File: config.mk
export PLATFORM = ihp-sg13g2
export DESIGN_NAME = uart_rx_flat
export DESIGN_NICKNAME = d
export VERILOG_FILES = /design/src/rtl/uart_rx_if.sv /design/src/rtl/uart_rx.sv /design/src/flat_wrapper.sv
export SDC_FILE = /design/constraint.sdc
export NUM_CORES = 1
export LEC_CHECK = 0
export BUFFER_PORTS_ARGS = -buffer_cell sg13g2_buf_2
export CAP_MARGIN = 30
export CORE_MARGIN = 20
export CORE_UTILIZATION = 55
export DETAILED_ROUTE_END_ITERATION = 6
export PLACE_DENSITY_LB_ADDON = 0.05
export SLEW_MARGIN = 10
export SYNTH_ARGS = -nofsm -noshare
export SYNTH_HDL_FRONTEND = slang
export SYNTH_SLANG_ARGS = --single-unit
File: constraint.sdc
create_clock -name clk -period 2.4 [get_ports clk]
set_input_delay 0.24 -clock clk [delete_from_list [all_inputs] [get_ports clk]]
set_output_delay 0.24 -clock clk [all_outputs]
set_load 0.02 [all_outputs]
File: src/rtl/uart_rx_if.sv
`default_nettype none
// ============================================================================
// Module      : uart_rx_if
// Description : Bundle of the UART receiver's line, configuration and
//               received-frame signals.
//               master : line driver / frame consumer (drives rx, parity_en,
//                        clk_per_bit; reads rx_data, rx_valid, frame_error,
//                        parity_error, rx_busy)
//               slave  : the receiver itself
// Revision    : 1.0 - initial release
// ============================================================================
interface uart_rx_if #(
    parameter int DATA_BITS = 8
);
    logic                 rx;
    logic                 parity_en;
    logic [12:0]          clk_per_bit;
    logic [DATA_BITS-1:0] rx_data;
    logic                 rx_valid;
    logic                 frame_error;
    logic                 parity_error;
    logic                 rx_busy;

    modport master (
        output rx, parity_en, clk_per_bit,
        input  rx_data, rx_valid, frame_error, parity_error, rx_busy
    );

    modport slave (
        input  rx, parity_en, clk_per_bit,
        output rx_data, rx_valid, frame_error, parity_error, rx_busy
    );
endinterface
`default_nettype wire

File: src/rtl/uart_rx.sv
`default_nettype none
// ============================================================================
// Module      : uart_rx
// Description : Oversampling UART receiver. Synchronizes rx, confirms the
//               start bit at mid-bit, shifts in an LSB-first word, optionally
//               checks even parity and checks the stop bit. Each completed
//               frame produces a one-cycle rx_valid with sticky error flags.
// Ports       : clk  - system clock (rising edge)
//               rst  - asynchronous active-high reset
//               bus  - uart_rx_if.slave (rx, parity_en, clk_per_bit in;
//                      rx_data, rx_valid, frame_error, parity_error,
//                      rx_busy out)
// Revision    : 1.0 - initial release
// ============================================================================
module uart_rx #(
    parameter int DATA_BITS   = 8,
    parameter int SYNC_STAGES = 2
) (
    input  wire logic    clk,
    input  wire logic    rst,
    uart_rx_if.slave     bus
);

    localparam int IDX_W = (DATA_BITS > 1) ? $clog2(DATA_BITS) : 1;

    typedef enum logic [2:0] {
        S_IDLE   = 3'd0,
        S_START  = 3'd1,
        S_DATA   = 3'd2,
        S_PARITY = 3'd3,
        S_STOP   = 3'd4,
        S_BREAK  = 3'd5
    } state_t;

    state_t                 r_state;
    logic [SYNC_STAGES-1:0] r_sync;
    logic [12:0]            r_cpb;
    logic [12:0]            r_cnt;
    logic [IDX_W-1:0]       r_idx;
    logic [DATA_BITS-1:0]   r_shift;
    logic                   r_par_en;
    logic                   r_par_err;

    logic                   w_rx_s;
    logic [12:0]            w_cpb_clamped;
    logic [12:0]            w_half;
    logic                   w_bit_end;

    // Line idles high, so the synchronizer resets to 1 to avoid a false
    // start bit coming out of reset.
    always_ff @(posedge clk or posedge rst) begin
        if (rst) begin
            r_sync <= '1;
        end else begin
            r_sync <= {r_sync[SYNC_STAGES-2:0], bus.rx};
        end
    end

    assign w_rx_s        = r_sync[SYNC_STAGES-1];
    assign w_cpb_clamped = (bus.clk_per_bit < 13'd4) ? 13'd4 : bus.clk_per_bit;
    assign w_half        = r_cpb >> 1;
    assign w_bit_end     = (r_cnt == r_cpb - 13'd1);

    always_ff @(posedge clk or posedge rst) begin
        if (rst) begin
            r_state          <= S_IDLE;
            r_cpb            <= 13'd4;
            r_cnt            <= '0;
            r_idx            <= '0;
            r_shift          <= '0;
            r_par_en         <= 1'b0;
            r_par_err        <= 1'b0;
            bus.rx_data      <= '0;
            bus.rx_valid     <= 1'b0;
            bus.frame_error  <= 1'b0;
            bus.parity_error <= 1'b0;
        end else begin
            bus.rx_valid <= 1'b0;
            case (r_state)
                S_IDLE: begin
                    if (!w_rx_s) begin
                        r_cpb   <= w_cpb_clamped;
                        r_cnt   <= '0;
                        r_state <= S_START;
                    end
                end

                S_START: begin
                    if (r_cnt == w_half - 13'd1) begin
                        r_cnt <= '0;
                        if (!w_rx_s) begin
                            r_par_en  <= bus.parity_en;
                            r_idx     <= '0;
                            r_par_err <= 1'b0;
                            r_state   <= S_DATA;
                        end else begin
                            r_state <= S_IDLE;
                        end
                    end else begin
                        r_cnt <= r_cnt + 13'd1;
                    end
                end

                S_DATA: begin
                    if (w_bit_end) begin
                        r_cnt <= '0;
                        // Right shift: after DATA_BITS samples bit 0 sits at
                        // the LSB, matching LSB-first transmission.
                        r_shift <= {w_rx_s, r_shift[DATA_BITS-1:1]};
                        r_idx   <= r_idx + 1'b1;
                        if (r_idx == IDX_W'(DATA_BITS - 1)) begin
                            r_state <= r_par_en ? S_PARITY : S_STOP;
                        end
                    end else begin
                        r_cnt <= r_cnt + 13'd1;
                    end
                end

                S_PARITY: begin
                    if (w_bit_end) begin
                        r_cnt     <= '0;
                        // Even parity: data plus parity bit must XOR to 0.
                        r_par_err <= (^r_shift) ^ w_rx_s;
                        r_state   <= S_STOP;
                    end else begin
                        r_cnt <= r_cnt + 13'd1;
                    end
                end

                S_STOP: begin
                    if (w_bit_end) begin
                        r_cnt            <= '0;
                        bus.rx_data      <= r_shift;
                        bus.rx_valid     <= 1'b1;
                        bus.frame_error  <= ~w_rx_s;
                        bus.parity_error <= r_par_en & r_par_err;
                        r_state          <= w_rx_s ? S_IDLE : S_BREAK;
                    end else begin
                        r_cnt <= r_cnt + 13'd1;
                    end
                end

                S_BREAK: begin
                    // A held-low line must return high before another start
                    // bit can be recognised, so a break yields one frame.
                    if (w_rx_s) begin
                        r_state <= S_IDLE;
                    end
                end

                default: begin
                    r_state <= S_IDLE;
                end
            endcase
        end
    end

    assign bus.rx_busy = (r_state != S_IDLE);

endmodule
`default_nettype wire

File: src/flat_wrapper.sv
// flat-port wrapper written by rule: the top's interface ports become plain ports
module uart_rx_flat 
#(
    parameter int DATA_BITS   = 8,
    parameter int SYNC_STAGES = 2
)
  (clk, rst, bus_rx, bus_parity_en, bus_clk_per_bit, bus_rx_data, bus_rx_valid, bus_frame_error, bus_parity_error, bus_rx_busy);
  uart_rx_if #(.DATA_BITS(DATA_BITS)) bus_i ();
  input  wire logic clk;
  input  wire logic rst;
  input wire logic [$bits(bus_i.rx)-1:0] bus_rx;
  input wire logic [$bits(bus_i.parity_en)-1:0] bus_parity_en;
  input wire logic [$bits(bus_i.clk_per_bit)-1:0] bus_clk_per_bit;
  output wire logic [$bits(bus_i.rx_data)-1:0] bus_rx_data;
  output wire logic [$bits(bus_i.rx_valid)-1:0] bus_rx_valid;
  output wire logic [$bits(bus_i.frame_error)-1:0] bus_frame_error;
  output wire logic [$bits(bus_i.parity_error)-1:0] bus_parity_error;
  output wire logic [$bits(bus_i.rx_busy)-1:0] bus_rx_busy;
  assign bus_i.rx = bus_rx;
  assign bus_i.parity_en = bus_parity_en;
  assign bus_i.clk_per_bit = bus_clk_per_bit;
  assign bus_rx_data = bus_i.rx_data;
  assign bus_rx_valid = bus_i.rx_valid;
  assign bus_frame_error = bus_i.frame_error;
  assign bus_parity_error = bus_i.parity_error;
  assign bus_rx_busy = bus_i.rx_busy;
  uart_rx #(.DATA_BITS(DATA_BITS), .SYNC_STAGES(SYNC_STAGES)) u_core (.clk(clk), .rst(rst), .bus(bus_i));
endmodule
# ---- Word level (Yosys, flattened, before mapping)
# Cells that the tools add are included.
dict set report totals {
  output_inout_bits 12
  inputBits 17
  reg_bits 55
}
dict set report op_classes {
  addsub 4
  n_eq_ne 16
  bitwise 3
  n_reduce_logical 15
  order_cmp 1
  n_mux 26
}
# cell n
set op_table {}
lappend op_table {{$mux W13} 4}
lappend op_table {{$pmux W13 S3} 1}
lappend op_table {{$mux W3} 12}
lappend op_table {{$eq A13 B13 Y1} 2}
lappend op_table {{$pmux W3 S6} 1}
lappend op_table {{$add A13 B1 Y13 const B} 1}
lappend op_table {{$lt A13 B3 Y1 const B} 1}
lappend op_table {{$sub A12 B1 Y13 const B} 1}
lappend op_table {{$sub A13 B1 Y13 const B} 1}
lappend op_table {{$ne A2 B1 Y1 const B} 6}
lappend op_table {{$eq A3 B3 Y1 const B} 3}
lappend op_table {{$reduce_and A2 Y1} 4}
lappend op_table {{$reduce_and A4 Y1} 2}
lappend op_table {{$reduce_xor A8 Y1} 1}
lappend op_table {{$reduce_and A7 Y1} 1}
lappend op_table {{$eq A3 B2 Y1 const B} 2}
lappend op_table {{$pmux W3 S2} 1}
lappend op_table {{$reduce_bool A3 Y1} 2}
lappend op_table {{$mux W1} 5}
lappend op_table {{$ne A2 B2 Y1 const B} 2}
lappend op_table {{$reduce_bool A2 Y1} 2}
lappend op_table {{$add A3 B1 Y3 const B} 1}
lappend op_table {{$eq A3 B1 Y1 const B} 1}
lappend op_table {{$logic_not A3 Y1} 1}
lappend op_table {{7 further kinds} 7}

# ---- Longest topological paths before layout
# Gate-level depths: netlist of the first run.
dict set report depth {
  depth_word 4
  ltp_mapped 11
  mapped_depth_nobuf 8
}

# ---- Worst setup path after synthesis of the first run
# Ideal clock, no wire load.
dict set report synth_timing {
  path_type {reg-to-reg}
  start {register u_core.r_cpb[6]}
  end {register u_core.bus.frame_error (netlist name)}
  path_stages_with_launch 12
  t_arrival_ns 1.460
  synth_period_minus_slack_ns 1.583
  required_time_ns 2.278
  slack_ns 0.817
  path_cell_list {dfrbpq_1 -> buf_8 -> nor4_2 -> and4_1 -> nor4_1 -> or4_1 -> buf_8 -> and2_1 -> and2_2 -> nand2_1 -> buf_4 -> mux2_1}
}
dict set report synth_via {
  elab_chain_len 3
}
# element line_no
set synth_rtl {}
lappend synth_rtl {{start: declaration} uart_rx.sv:37} ;# logic [12:0] r_cpb;
lappend synth_rtl {{start signal: assignment} uart_rx.sv:82} ;# r_cpb <= w_cpb_clamped;
lappend synth_rtl {{$sub A13 B1 Y13} uart_rx.sv:62} ;# assign w_bit_end = (r_cnt == r_cpb - 13'd1);
lappend synth_rtl {{$eq A13 B13 Y1} uart_rx.sv:62}
lappend synth_rtl {{$reduce_and A2 Y1 (no line)} -}
# Every way passes these cells.
# A chain may end at the register's enable or synchronous reset.

# ---- Worst setup path in the final report of the first run
dict set report layout_timing {
  start {register u_core.r_cpb[2]}
  end {register u_core.r_cnt[5]}
}
dict set report layout_via {
  elab_chain_len 4
}
# element line_no
set layout_rtl {}
lappend layout_rtl {{$sub A13 B1 Y13 / $sub A12 B1 Y13 (equally long branches)} {uart_rx.sv:62, uart_rx.sv:89}}
lappend layout_rtl {{$eq A13 B13 Y1 (on tied branches)} {uart_rx.sv:62, uart_rx.sv:89}}
lappend layout_rtl {{$mux W13 (on tied branches)} -}
lappend layout_rtl {{$pmux W13 S3 *} uart_rx.sv:79} ;# case (r_state)
lappend layout_rtl {{end signal: assignment} uart_rx.sv:115} ;# r_cnt <= r_cnt + 13'd1;
lappend layout_rtl {{end signal: assignment} uart_rx.sv:126} ;# r_cnt <= r_cnt + 13'd1;
lappend layout_rtl {{end signal: assignment} uart_rx.sv:139} ;# r_cnt <= r_cnt + 13'd1;
lappend layout_rtl {{end: declaration} uart_rx.sv:38} ;# logic [12:0] r_cnt;
# Every way passes the cells marked *; elsewhere a longest branch is shown, timed or not.

==> results of run 1 <==
## per-layer routing
metal / up-vias / GRT usage / share of wire
Metal5: - / 0 / 0
Metal4: 0 / 0 / 0.021
Metal3: 47 / 0.114 / 0.47
Metal2: 1184 / 0.159 / 0.51
Metal1: 1405 / - / -
## worst max-delay path, cell delays in order (launching register included)
cell and delay, ns:
dfrbpq_1 0.25, buf_1 0.17, nor2b_1 0.22, and4_1 0.25, xor2_1 0.08, a221oi_1 0.21
nor4_2 0.13, o21ai_1 0.11, nand3_1 0.23, buf_1 0.21, nor2_1 0.08
## cell families (layout without fill, tap and decap cells)
logic type,Yosys count,count (layout),share of synthesized area
AOI/OAI and AO/OA,42,42,0.0694
xor gates and xnor gates,40,40,0.0910
buffers and inverters,51,77,0.0743
DFF,55,55,0.422
muxes,33,33,0.0939
and+or+nand+nor,164,164,0.249
## cells in the mapped netlist
cell type,n
nor3_1,9
nand2b_1,7
nor3_2,1
buf_1,14
a22oi_1,8
nor2_1,27
buf_2,12
and2_2,1
nand3b_1,2
or4_1,3
dfrbpq_1,55
nand4_1,4
a221oi_1,6
mux2_1,33
xnor2_1,24
o21ai_1,18
nor4_2,5
nor2_2,2
and3_1,4
nand3_1,22
xor2_1,16
a21oi_1,6
buf_4,4
inv_1,16
nor4_1,6
buf_8,5
or3_1,4
or2_1,9
nor2b_1,15
nand2_1,24
and2_1,10
a21o_1,4
nand2_2,1
and4_1,8
## placed cells by master, fill, tap and decap left out
cell | Yosys | final
dfrbpq_1 | 55 | 55
and2_2 | 1 | 1
nand4_1 | 4 | 4
and4_1 | 8 | 8
nor4_1 | 6 | 6
buf_1 | 14 | 22
or3_1 | 4 | 4
and3_1 | 4 | 4
a21o_1 | 4 | 4
buf_4 | 4 | 9
a22oi_1 | 8 | 8
nand3b_1 | 2 | 2
a221oi_1 | 6 | 6
nor2_1 | 27 | 27
nand2_2 | 1 | 1
nor4_2 | 5 | 5
or4_1 | 3 | 3
xor2_1 | 16 | 16
nor2_2 | 2 | 2
nor3_2 | 1 | 1
or2_1 | 9 | 9
and2_1 | 10 | 10
nand2b_1 | 7 | 7
nand3_1 | 22 | 22
o21ai_1 | 18 | 18
nand2_1 | 24 | 24
a21oi_1 | 6 | 6
nor3_1 | 9 | 9
nor2b_1 | 15 | 15
xnor2_1 | 24 | 24
buf_2 | 12 | 29
inv_1 | 16 | 17
mux2_1 | 33 | 33
## worst paths after layout
check / from / end / slack [ns]
worst max-delay path: u_core.r_cpb[2] / u_core.r_cnt[5] / 0.34
worst min-delay path: bus_rx / u_core.r_sync[0] / 0.11
worst max register to register: u_core.r_cpb[2] / u_core.r_cnt[5] / 0.34
worst min register to register: u_core.r_sync[0] / u_core.r_sync[1] / 0.21
max in group asynchronous: rst / u_core.r_shift[4] / 1.57
min in group asynchronous: rst / u_core.r_cnt[3] / 0.29
## stage by stage
step	cells	instance area [um^2]	power, mW
2_1_floorplan	385	6380	2.46
3_3_place_gp	401	6410	2.51
3_5_place_dp	401	6410	2.52
4_1_cts	411	6550	2.85
5_1_grt	411	6550	3.01
6_report	411	6550	2.84
## area by class of cell
type / count / area [um^2]
clock buffers: 9 / 131
clock inverters: 1 / 5.44
fillers: 596 / 4420
inverters: 16 / 87.1
multi-input cells: 279 / 3210
flip-flops and latches: 55 / 2690
repair buffers: 51 / 423
## power groups by stage
stage / registers, mW / clock network, mW / logic, mW
CTS: 1.66 / 0.340 / 0.850
finish: 1.66 / 0.326 / 0.853
floorplan: 1.54 / 0 / 0.920
global route: 1.69 / 0.370 / 0.953
detailed placement: 1.68 / 0 / 0.844
global placement: 1.68 / 0 / 0.838
## flip-flops by register name, indices dropped and copies added (netlist names)
name                     flops
u_core.r_sync                2
u_core.r_shift               8
u_core.r_idx                 3
u_core.bus.frame_error       1
u_core.r_par_en              1
u_core.bus.parity_error      1
u_core.r_par_err             1
u_core.bus.rx_valid          1
u_core.r_state               3
u_core.bus.rx_data           8
u_core.r_cnt                13
u_core.r_cpb                13
==> impl_metrics.csv, run 1 <==
group,metric,value,unit
setup_path,cp.required,2.51,ns
timing,slew_headroom,0.831,
route,routedWlPerCell,24.9,um
timing,drv_fanout,0,
die,initial_core_util,0.581,
power,switching_share,0.284,
clocking,cts_inserted_buffers,9,
synth,synth_area_leaders,"dfrbpq_1, mux2_1, xnor2_1, xor2_1, nand3_1",
synth,synth_top_area_share,0.422,
finish,final_core_util,0.597,
clocking,clkLatencyLatePin,0.23,ns
power,clockPowerShare,0.115,
setup_path,end_kind,"register",
setup_path,critPathLaunchType,"register",
synth,synth_warnings,1,
timing,hold_violations,0,
die,num_io_pins,29,
clocking,post-cts-setup-buffer-count,0,
die,rows,27,
min_path,min_path_type,"input port to register",
setup_path,critical_path_class,"register to register",
clocking,clockRootBuffer,"buf_4",
synth,yosys.area.top_type,"dfrbpq_1",
timing,finClkSkew,0.00806,ns
route,metal3_length,4800,um
synth,synth-seq-cells,55,
clocking,cts_tree,"done",
place,io_buffers,28,
place,gp_congestion,0.483,
timing,max_freq,485,MHz
synth,post_synth.cell_area_avg,16.6,um^2
route,routed_wl,10200,um
power,p_leak,303,nW
timing,worst_slack,0.337,ns
timing,worst_pin_slew,0.424,ns
power,power.density,434,mW/mm^2
place,dp.final_hpwl,8070,um
route,drt_pass1_iterations,4,
clocking,clock_path_buffers,2,
route,routed_via_density,6.41,
power,ir_drop,3810,uV
route,antenna_left,0,
grt,grt_pass1_wl,16700,um
finish,n_antenna_cell,0,
finish,drive_gt1_frac,0.117,
finish,finalNetCount,429,
job,drv_cap,0,
die,core_area,0.0110,mm^2
clocking,post_cts_resize_count,0,
power,p_sw,0.806,mW
route,num_vias,2636,
min_path,hold_path_depth,2,
timing,post-route-period-util,0.859,
setup_path,cp_data_arrival_time,2.17,ns
route,wl_metal2,5200,um
synth,synth_nets,402,
grt,grtUsageTotal,0.0669,
die,die_w,148,um
timing,finalCriticalPeriod,2.06,ns
power,power.internal,2.03,mW
grt,antenna_found_initial,0,
clocking,h-tree-depth,3,
setup_path,r2r_cells,10,
die,taps,0,
power,power_frac_seq,0.585,
power,p_comb_frac,0.300,
synth,netlist_area,0.00638,mm^2
clocking,cts_sinks,55,
route,drc,0,
route,drt_iter0_drc,114,
run_status,outcome,"complete, no violations",
clocking,clk_pin_slew,0.05,ns
grt,grt_max_degree,9,
place,dp_slack,0.334,ns
route,dr_wl_metal4,218,um
synth,syn_inst,385,
timing,whs,0.114,ns
clocking,cts_hold_buffers,0,
synth,yosysSeqAreaShare,0.422,
timing,setup_viol,0,
grt,overflow,0,
timing,tns,0,ns
finish,syn2layout_area_growth,2.70,%
die,die_area,0.0218,mm^2
die,fp.dieH,148,um
grt,grt_pass1_vias,2786,
setup_path,critPathMaxFanout,7,
synth,ys_types,34,
timing,finalMaxSlewViolations,0,
timing,rsz0062_at_grt,"no",
No activity file was read; power rests on OpenSTA's default activity.
==> run 2, diff against run 1 <==
- ABC_AREA: unset -> 1
==> run 2 against run 1 <==
Net effect:
- global-route usage decreased by 0.19 points
- clock skew decreased by 0.0037 ns
- area after synthesis decreased by 3.6%
- clock power up 1%
- sequential share of layout area grew 0.18 points
- sequential cell count stayed put
- largest power group unchanged
==> impl_metrics.csv, run 2 <==
group,metric,value,unit
clocking,clockRootBuffer,"buf_4",
timing,finClkSkew,0.00439,ns
power,p_leak,285,nW
clocking,cts_inserted_buffers,9,
timing,finalMaxSlewViolations,0,
place,dp.final_hpwl,7700,um
setup_path,critPathMaxFanout,8,
clocking,clk_pin_slew,0.05,ns
setup_path,r2r_cells,18,
timing,finalCriticalPeriod,2.11,ns
grt,grt_pass1_wl,16400,um
route,routed_wl,9700,um
die,num_io_pins,29,
power,total_power,2.83,mW
finish,n_antenna_cell,0,
clocking,clock_path_buffers,2,
die,core_area,0.0107,mm^2
timing,max_freq,474,MHz
power,p_sw,0.885,mW
min_path,min_path_type,"input port to register",
timing,slew_headroom,0.908,
route,antenna_left,0,
power,power_frac_seq,0.562,
timing,worst_pin_slew,0.230,ns
grt,grt_pass1_vias,2911,
synth,ys_types,26,
synth,yosysSeqAreaShare,0.438,
timing,drv_fanout,0,
route,maxUsedRoutingLayer,"Metal4",
synth,synth-seq-cells,55,
synth,synthFlopType,"dfrbpq_1",
timing,post-route-period-util,0.880,
route,drt_iter0_drc,136,
clocking,cts_tree,"done",
clocking,h-tree-depth,3,
die,rows,27,
grt,grtUsageTotal,0.0650,
route,metal3_length,4260,um
clocking,cts_hold_buffers,0,
finish,syn2layout_area_growth,6.11,%
grt,grt_max_degree,9,
timing,rsz0062_at_grt,"no",
power,power.density,434,mW/mm^2
clocking,cts_sinks,55,
route,routedWlPerCell,19.4,um
clocking,clkLatencyLatePin,0.24,ns
finish,reg.largest.list,"u_core.r_cnt x13, u_core.r_cpb x13",
power,power.internal,1.95,mW
synth,synth_area_leaders,"dfrbpq_1, nand2_1, xnor2_1, o21ai_1, nor2_1",
setup_path,end_kind,"register",
route,drc,0,
route,dr_wl_metal4,102,um
min_path,hold_path_depth,2,
power,ir_drop,8770,uV
finish,fill_cells,600,
timing,setup_viol,0,
synth,synth_nets,472,
finish,drive_gt1_frac,0.106,
timing,hold_violations,0,
synth,synth.most_common_cell,"nand2_1",
synth,netlist_area,0.00615,mm^2
grt,overflow,0,
synth,synth_top_area_share,0.438,
synth,syn_inst,455,
die,taps,0,
power,switching_share,0.312,
setup_path,critPathLaunchType,"register",
route,wl_metal2,5330,um
finish,final-seq-area,0.00269,mm^2
route,routed_via_density,5.61,
place,io_buffers,28,
finish,finalNetCount,518,
finish,final_common_cell,"nand2_1",
finish,final_cell_mix,"nand2_1, inv_1, dfrbpq_1",
timing,tns,0,ns
grt,antenna_found_initial,0,
setup_path,critical_path_class,"register to register",
die,initial_core_util,0.573,
route,num_vias,2804,
setup_path,cp_data_arrival_time,2.23,ns
power,clockPowerShare,0.117,
die,fp.dieH,146,um
setup_path,cp.required,2.52,ns
finish,multi_input_area,0.00293,mm^2
synth,ys_top_cells_by_count,"nand2_1, dfrbpq_1, inv_1",
synth,synth_warnings,1,
die,die_w,146,um
synth,post_synth.cell_area_avg,13.5,um^2
place,gp_congestion,0.475,
die,die_area,0.0212,mm^2
route,drt_pass1_iterations,4,
power,p_comb_frac,0.322,
synth,yosys.area.top_type,"dfrbpq_1",
run_status,outcome,"complete, no violations",
job,drv_cap,0,
-- run 2: timing repair --
| item | in CTS | in global routing |
|---|---|---|
| setup buffers | 0 | 5 |
| gates resized for setup | 0 | 1 |
| setup endpoints to repair | 0 | 22 |
-- run 2: worst max-delay path, cell delays in order (launching register included) --
cell and delay [ns]:
dfrbpq_1 0.25, nor2_2 0.09, nand3_1 0.18, nor3_2 0.16
nand3_1 0.12, buf_4 0.10, nor3_2 0.13, inv_2 0.05
nand2_1 0.04, nand2_1 0.06, nand2_2 0.04, inv_1 0.03
nor2_1 0.06, nand3_1 0.12, buf_2 0.12, inv_2 0.04
nand2_2 0.08, buf_1 0.16, mux2_1 0.16
-- run 2: cell families after synthesis --
family	after synthesis	synth area share
xor gates and xnor gates	37	0.0874
DFF	55	0.438
muxes	1	0.00295
AOI/OAI and AO/OA	52	0.0776
and+or+nand+nor	235	0.307
buffers and inverters	75	0.0862
-- run 2: worst paths after layout --
| path | slack (ns) | startpoint | to |
|---|---|---|---|
| worst max-delay path | 0.29 | u_core.r_cpb[1] | u_core.bus.rx_data[0] |
| worst min-delay path | 0.11 | bus_rx | u_core.r_sync[0] |
| worst max register to register | 0.29 | u_core.r_cpb[1] | u_core.bus.rx_data[0] |
| worst min register to register | 0.20 | u_core.r_sync[0] | u_core.r_sync[1] |
| max in group asynchronous | 1.57 | rst | u_core.bus.rx_data[2] |
| min in group asynchronous | 0.28 | rst | u_core.r_cnt[10] |
-- run 2: area by class of cell --
cell class,instances,area share
Clock buffer,9,0.0200
Sequential cell,55,0.413
Inverter,57,0.0484
Timing Repair Buffer,53,0.0684
Clock inverter,1,0.000835
Multi-Input combinational cell,325,0.449
-- run 2: stage by stage --
stage               cell area [um^2]   util  setup WS [ns]  hold slack (ns)  std cells
global route                    6520  0.608         0.0405           0.0843        500
finish                          6520  0.608          0.289            0.105        500
floorplan                       6150      -          0.626            0.184        455
detailed placement              6330  0.590          0.224            0.184        485
CTS                             6470  0.603          0.209           0.0946        495
global placement                6330  0.590          0.281            0.184        485
-- run 2: layer usage --
| layer | track usage | up-vias |
|---|---|---|
| Metal1 | - | 1567 |
| Metal2 | 0.164 | 1217 |
| Metal3 | 0.103 | 20 |
| Metal4 | 0 | 0 |
| Metal5 | 0 | - |
-- run 2: power groups by stage --
stage | Clock, mW | Combinational [mW] | Sequential, mW
2_1_floorplan | 0 | 0.843 | 1.53
3_3_place_gp | 0 | 0.894 | 1.61
3_5_place_dp | 0 | 0.902 | 1.61
4_1_cts | 0.345 | 0.907 | 1.59
5_1_grt | 0.371 | 1.04 | 1.61
6_report | 0.330 | 0.911 | 1.59
==> run 3, diff against run 2 <==
- PLACE_DENSITY_LB_ADDON: 0.05 -> 0.2
==> run 3 against run 2 <==
Net effect:
- global-route usage increased by 0.098 points
- clock power about the same
- via count increased by 1.3%
- cell count decreased by 0.20%
==> impl_metrics.csv, run 3 (synthesized netlist as in run 2, its figures left out) <==
group,metric,value,unit
timing,hold_violations,0,
finish,final_area,0.00651,mm^2
grt,grtUsagemetal4,0.00108,
die,die_area,0.0212,mm^2
finish,final_core_util,0.606,
route,routed_wl,9720,um
die,num_io_pins,29,
setup_path,critPathMaxFanout,8,
run_status,outcome,"complete, no violations",
die,rows,27,
timing,worst_pin_slew,0.326,ns
setup_path,end_kind,"register",
route,antenna_left,0,
grt,grt_pass1_vias,2865,
clocking,cts_tree,"done",
route,drt_iter0_drc,158,
die,initial_core_util,0.573,
min_path,min_path_type,"input port to register",
route,routed_via_density,5.69,
route,num_vias,2841,
timing,whs,0.104,ns
grt,grtUsagemetal3,0.0965,
finish,final_common_cell,"nand2_1",
finish,fill_cells,595,
clocking,clockRootBuffer,"buf_4",
finish,final_cell_mix,"nand2_1, inv_1, dfrbpq_1",
timing,slew_headroom,0.870,
clocking,clk_pin_slew,0.05,ns
finish,drive_gt1_frac,0.104,
timing,setup_viol,0,
grt,antenna_found_initial,0,
die,taps,0,
place,dp.final_hpwl,7780,um
finish,final-seq-area,0.00269,mm^2
grt,overflow,0,
setup_path,critical_path_class,"register to register",
grt,grt_max_degree,9,
setup_path,cp_data_arrival_time,2.27,ns
power,power.density,435,mW/mm^2
place,dp.cells,484,
route,metal3_length,4010,um
timing,post-route-period-util,0.898,
power,total_power,2.83,mW
finish,syn2layout_area_growth,5.88,%
route,drc,0,
grt,grt_pass1_wl,16400,um
finish,multi_input_area,0.00292,mm^2
timing,tns,0,ns
timing,finalMaxSlewViolations,0,
place,gp_congestion,0.474,
die,die_w,146,um
route,drt_pass1_iterations,4,
timing,drv_fanout,0,
die,core_area,0.0107,mm^2
finish,finalNetCount,517,
setup_path,critPathLaunchType,"register",
finish,n_antenna_cell,0,
grt,grtUsageTotal,0.0660,
timing,finalCriticalPeriod,2.15,ns
setup_path,cp.required,2.52,ns
timing,worst_slack,0.246,ns
finish,final_cells,499,
power,ir_drop,4200,uV
finish,reg.largest.list,"u_core.r_cnt x13, u_core.r_cpb x13",
power,p_leak,288,nW
route,dr_wl_metal4,278,um
clocking,cts_sinks,55,
place,dp_slack,0.189,ns
route,wl_metal2,5430,um
clocking,clock_path_buffers,2,
place,io_buffers,28,
place,placed_area,0.00632,mm^2
grt,gr-max-usage-layer,"Metal2",
grt,gr-usage-metal2,0.176,
job,drv_cap,0,
route,routedWlPerCell,19.5,um
clocking,clkLatencyLatePin,0.24,ns
timing,max_freq,464,MHz
clocking,cts_inserted_buffers,9,
timing,finClkSkew,0.00599,ns
timing,rsz0062_at_grt,"no",
clocking,h-tree-depth,3,
die,fp.dieH,146,um
[run 3: layer usage]
layer | vias up | share of wire
Metal1 | 1566 | -
Metal5 | - | 0
Metal4 | 0 | 0.029
Metal2 | 1219 | 0.56
Metal3 | 56 | 0.41
[run 3: report_power, final]
group / switching [mW] / internal (mW) / total (mW)
Sequential: 0.122 / 1.46 / 1.58
Combinational: 0.570 / 0.351 / 0.921
Clock: 0.188 / 0.140 / 0.328
Total: 0.881 / 1.95 / 2.83
[run 3: critical path, stage by stage, from the launching register on]
cell	delay, ns
dfrbpq_1	0.24
nor2_2	0.09
nand3_1	0.19
nor3_2	0.16
nand3_1	0.13
buf_4	0.11
nor3_2	0.13
xnor2_1	0.14
xnor2_1	0.13
nand3_1	0.22
nand2_1	0.08
nand2_2	0.06
a21oi_2	0.11
buf_1	0.18
nor2_1	0.06
[run 3: path summary, 6_finish.rpt]
kind	startpoint	end	slack, ns	cells past startpoint
worst max register to register	u_core.r_cpb[1]	u_core.r_cnt[1]	0.25	14
worst max-delay path	u_core.r_cpb[1]	u_core.r_cnt[1]	0.25	14
min in group asynchronous	rst	u_core.r_cpb[10]	0.36	2
max in group asynchronous	rst	u_core.r_par_err	1.50	4
worst min-delay path	bus_rx	u_core.r_sync[0]	0.10	2
worst min register to register	u_core.r_sync[0]	u_core.r_sync[1]	0.20	0
[run 3: timing repair]
| item | 4_1_cts | 5_1_grt |
|---|---|---|
| gates resized for setup | 0 | 0 |
| setup buffers | 0 | 5 |
| hold buffers | 0 | 0 |
| endpoints found under the setup margin | 0 | 14 |
[run 3: final cells by class]
class | instances | share of cell area
Inverter | 57 | 0.0485
Timing Repair Buffer | 52 | 0.0675
Clock inverter | 1 | 0.000837
Multi-Input combinational cell | 325 | 0.449
Clock buffer | 9 | 0.0201
Sequential cell | 55 | 0.414
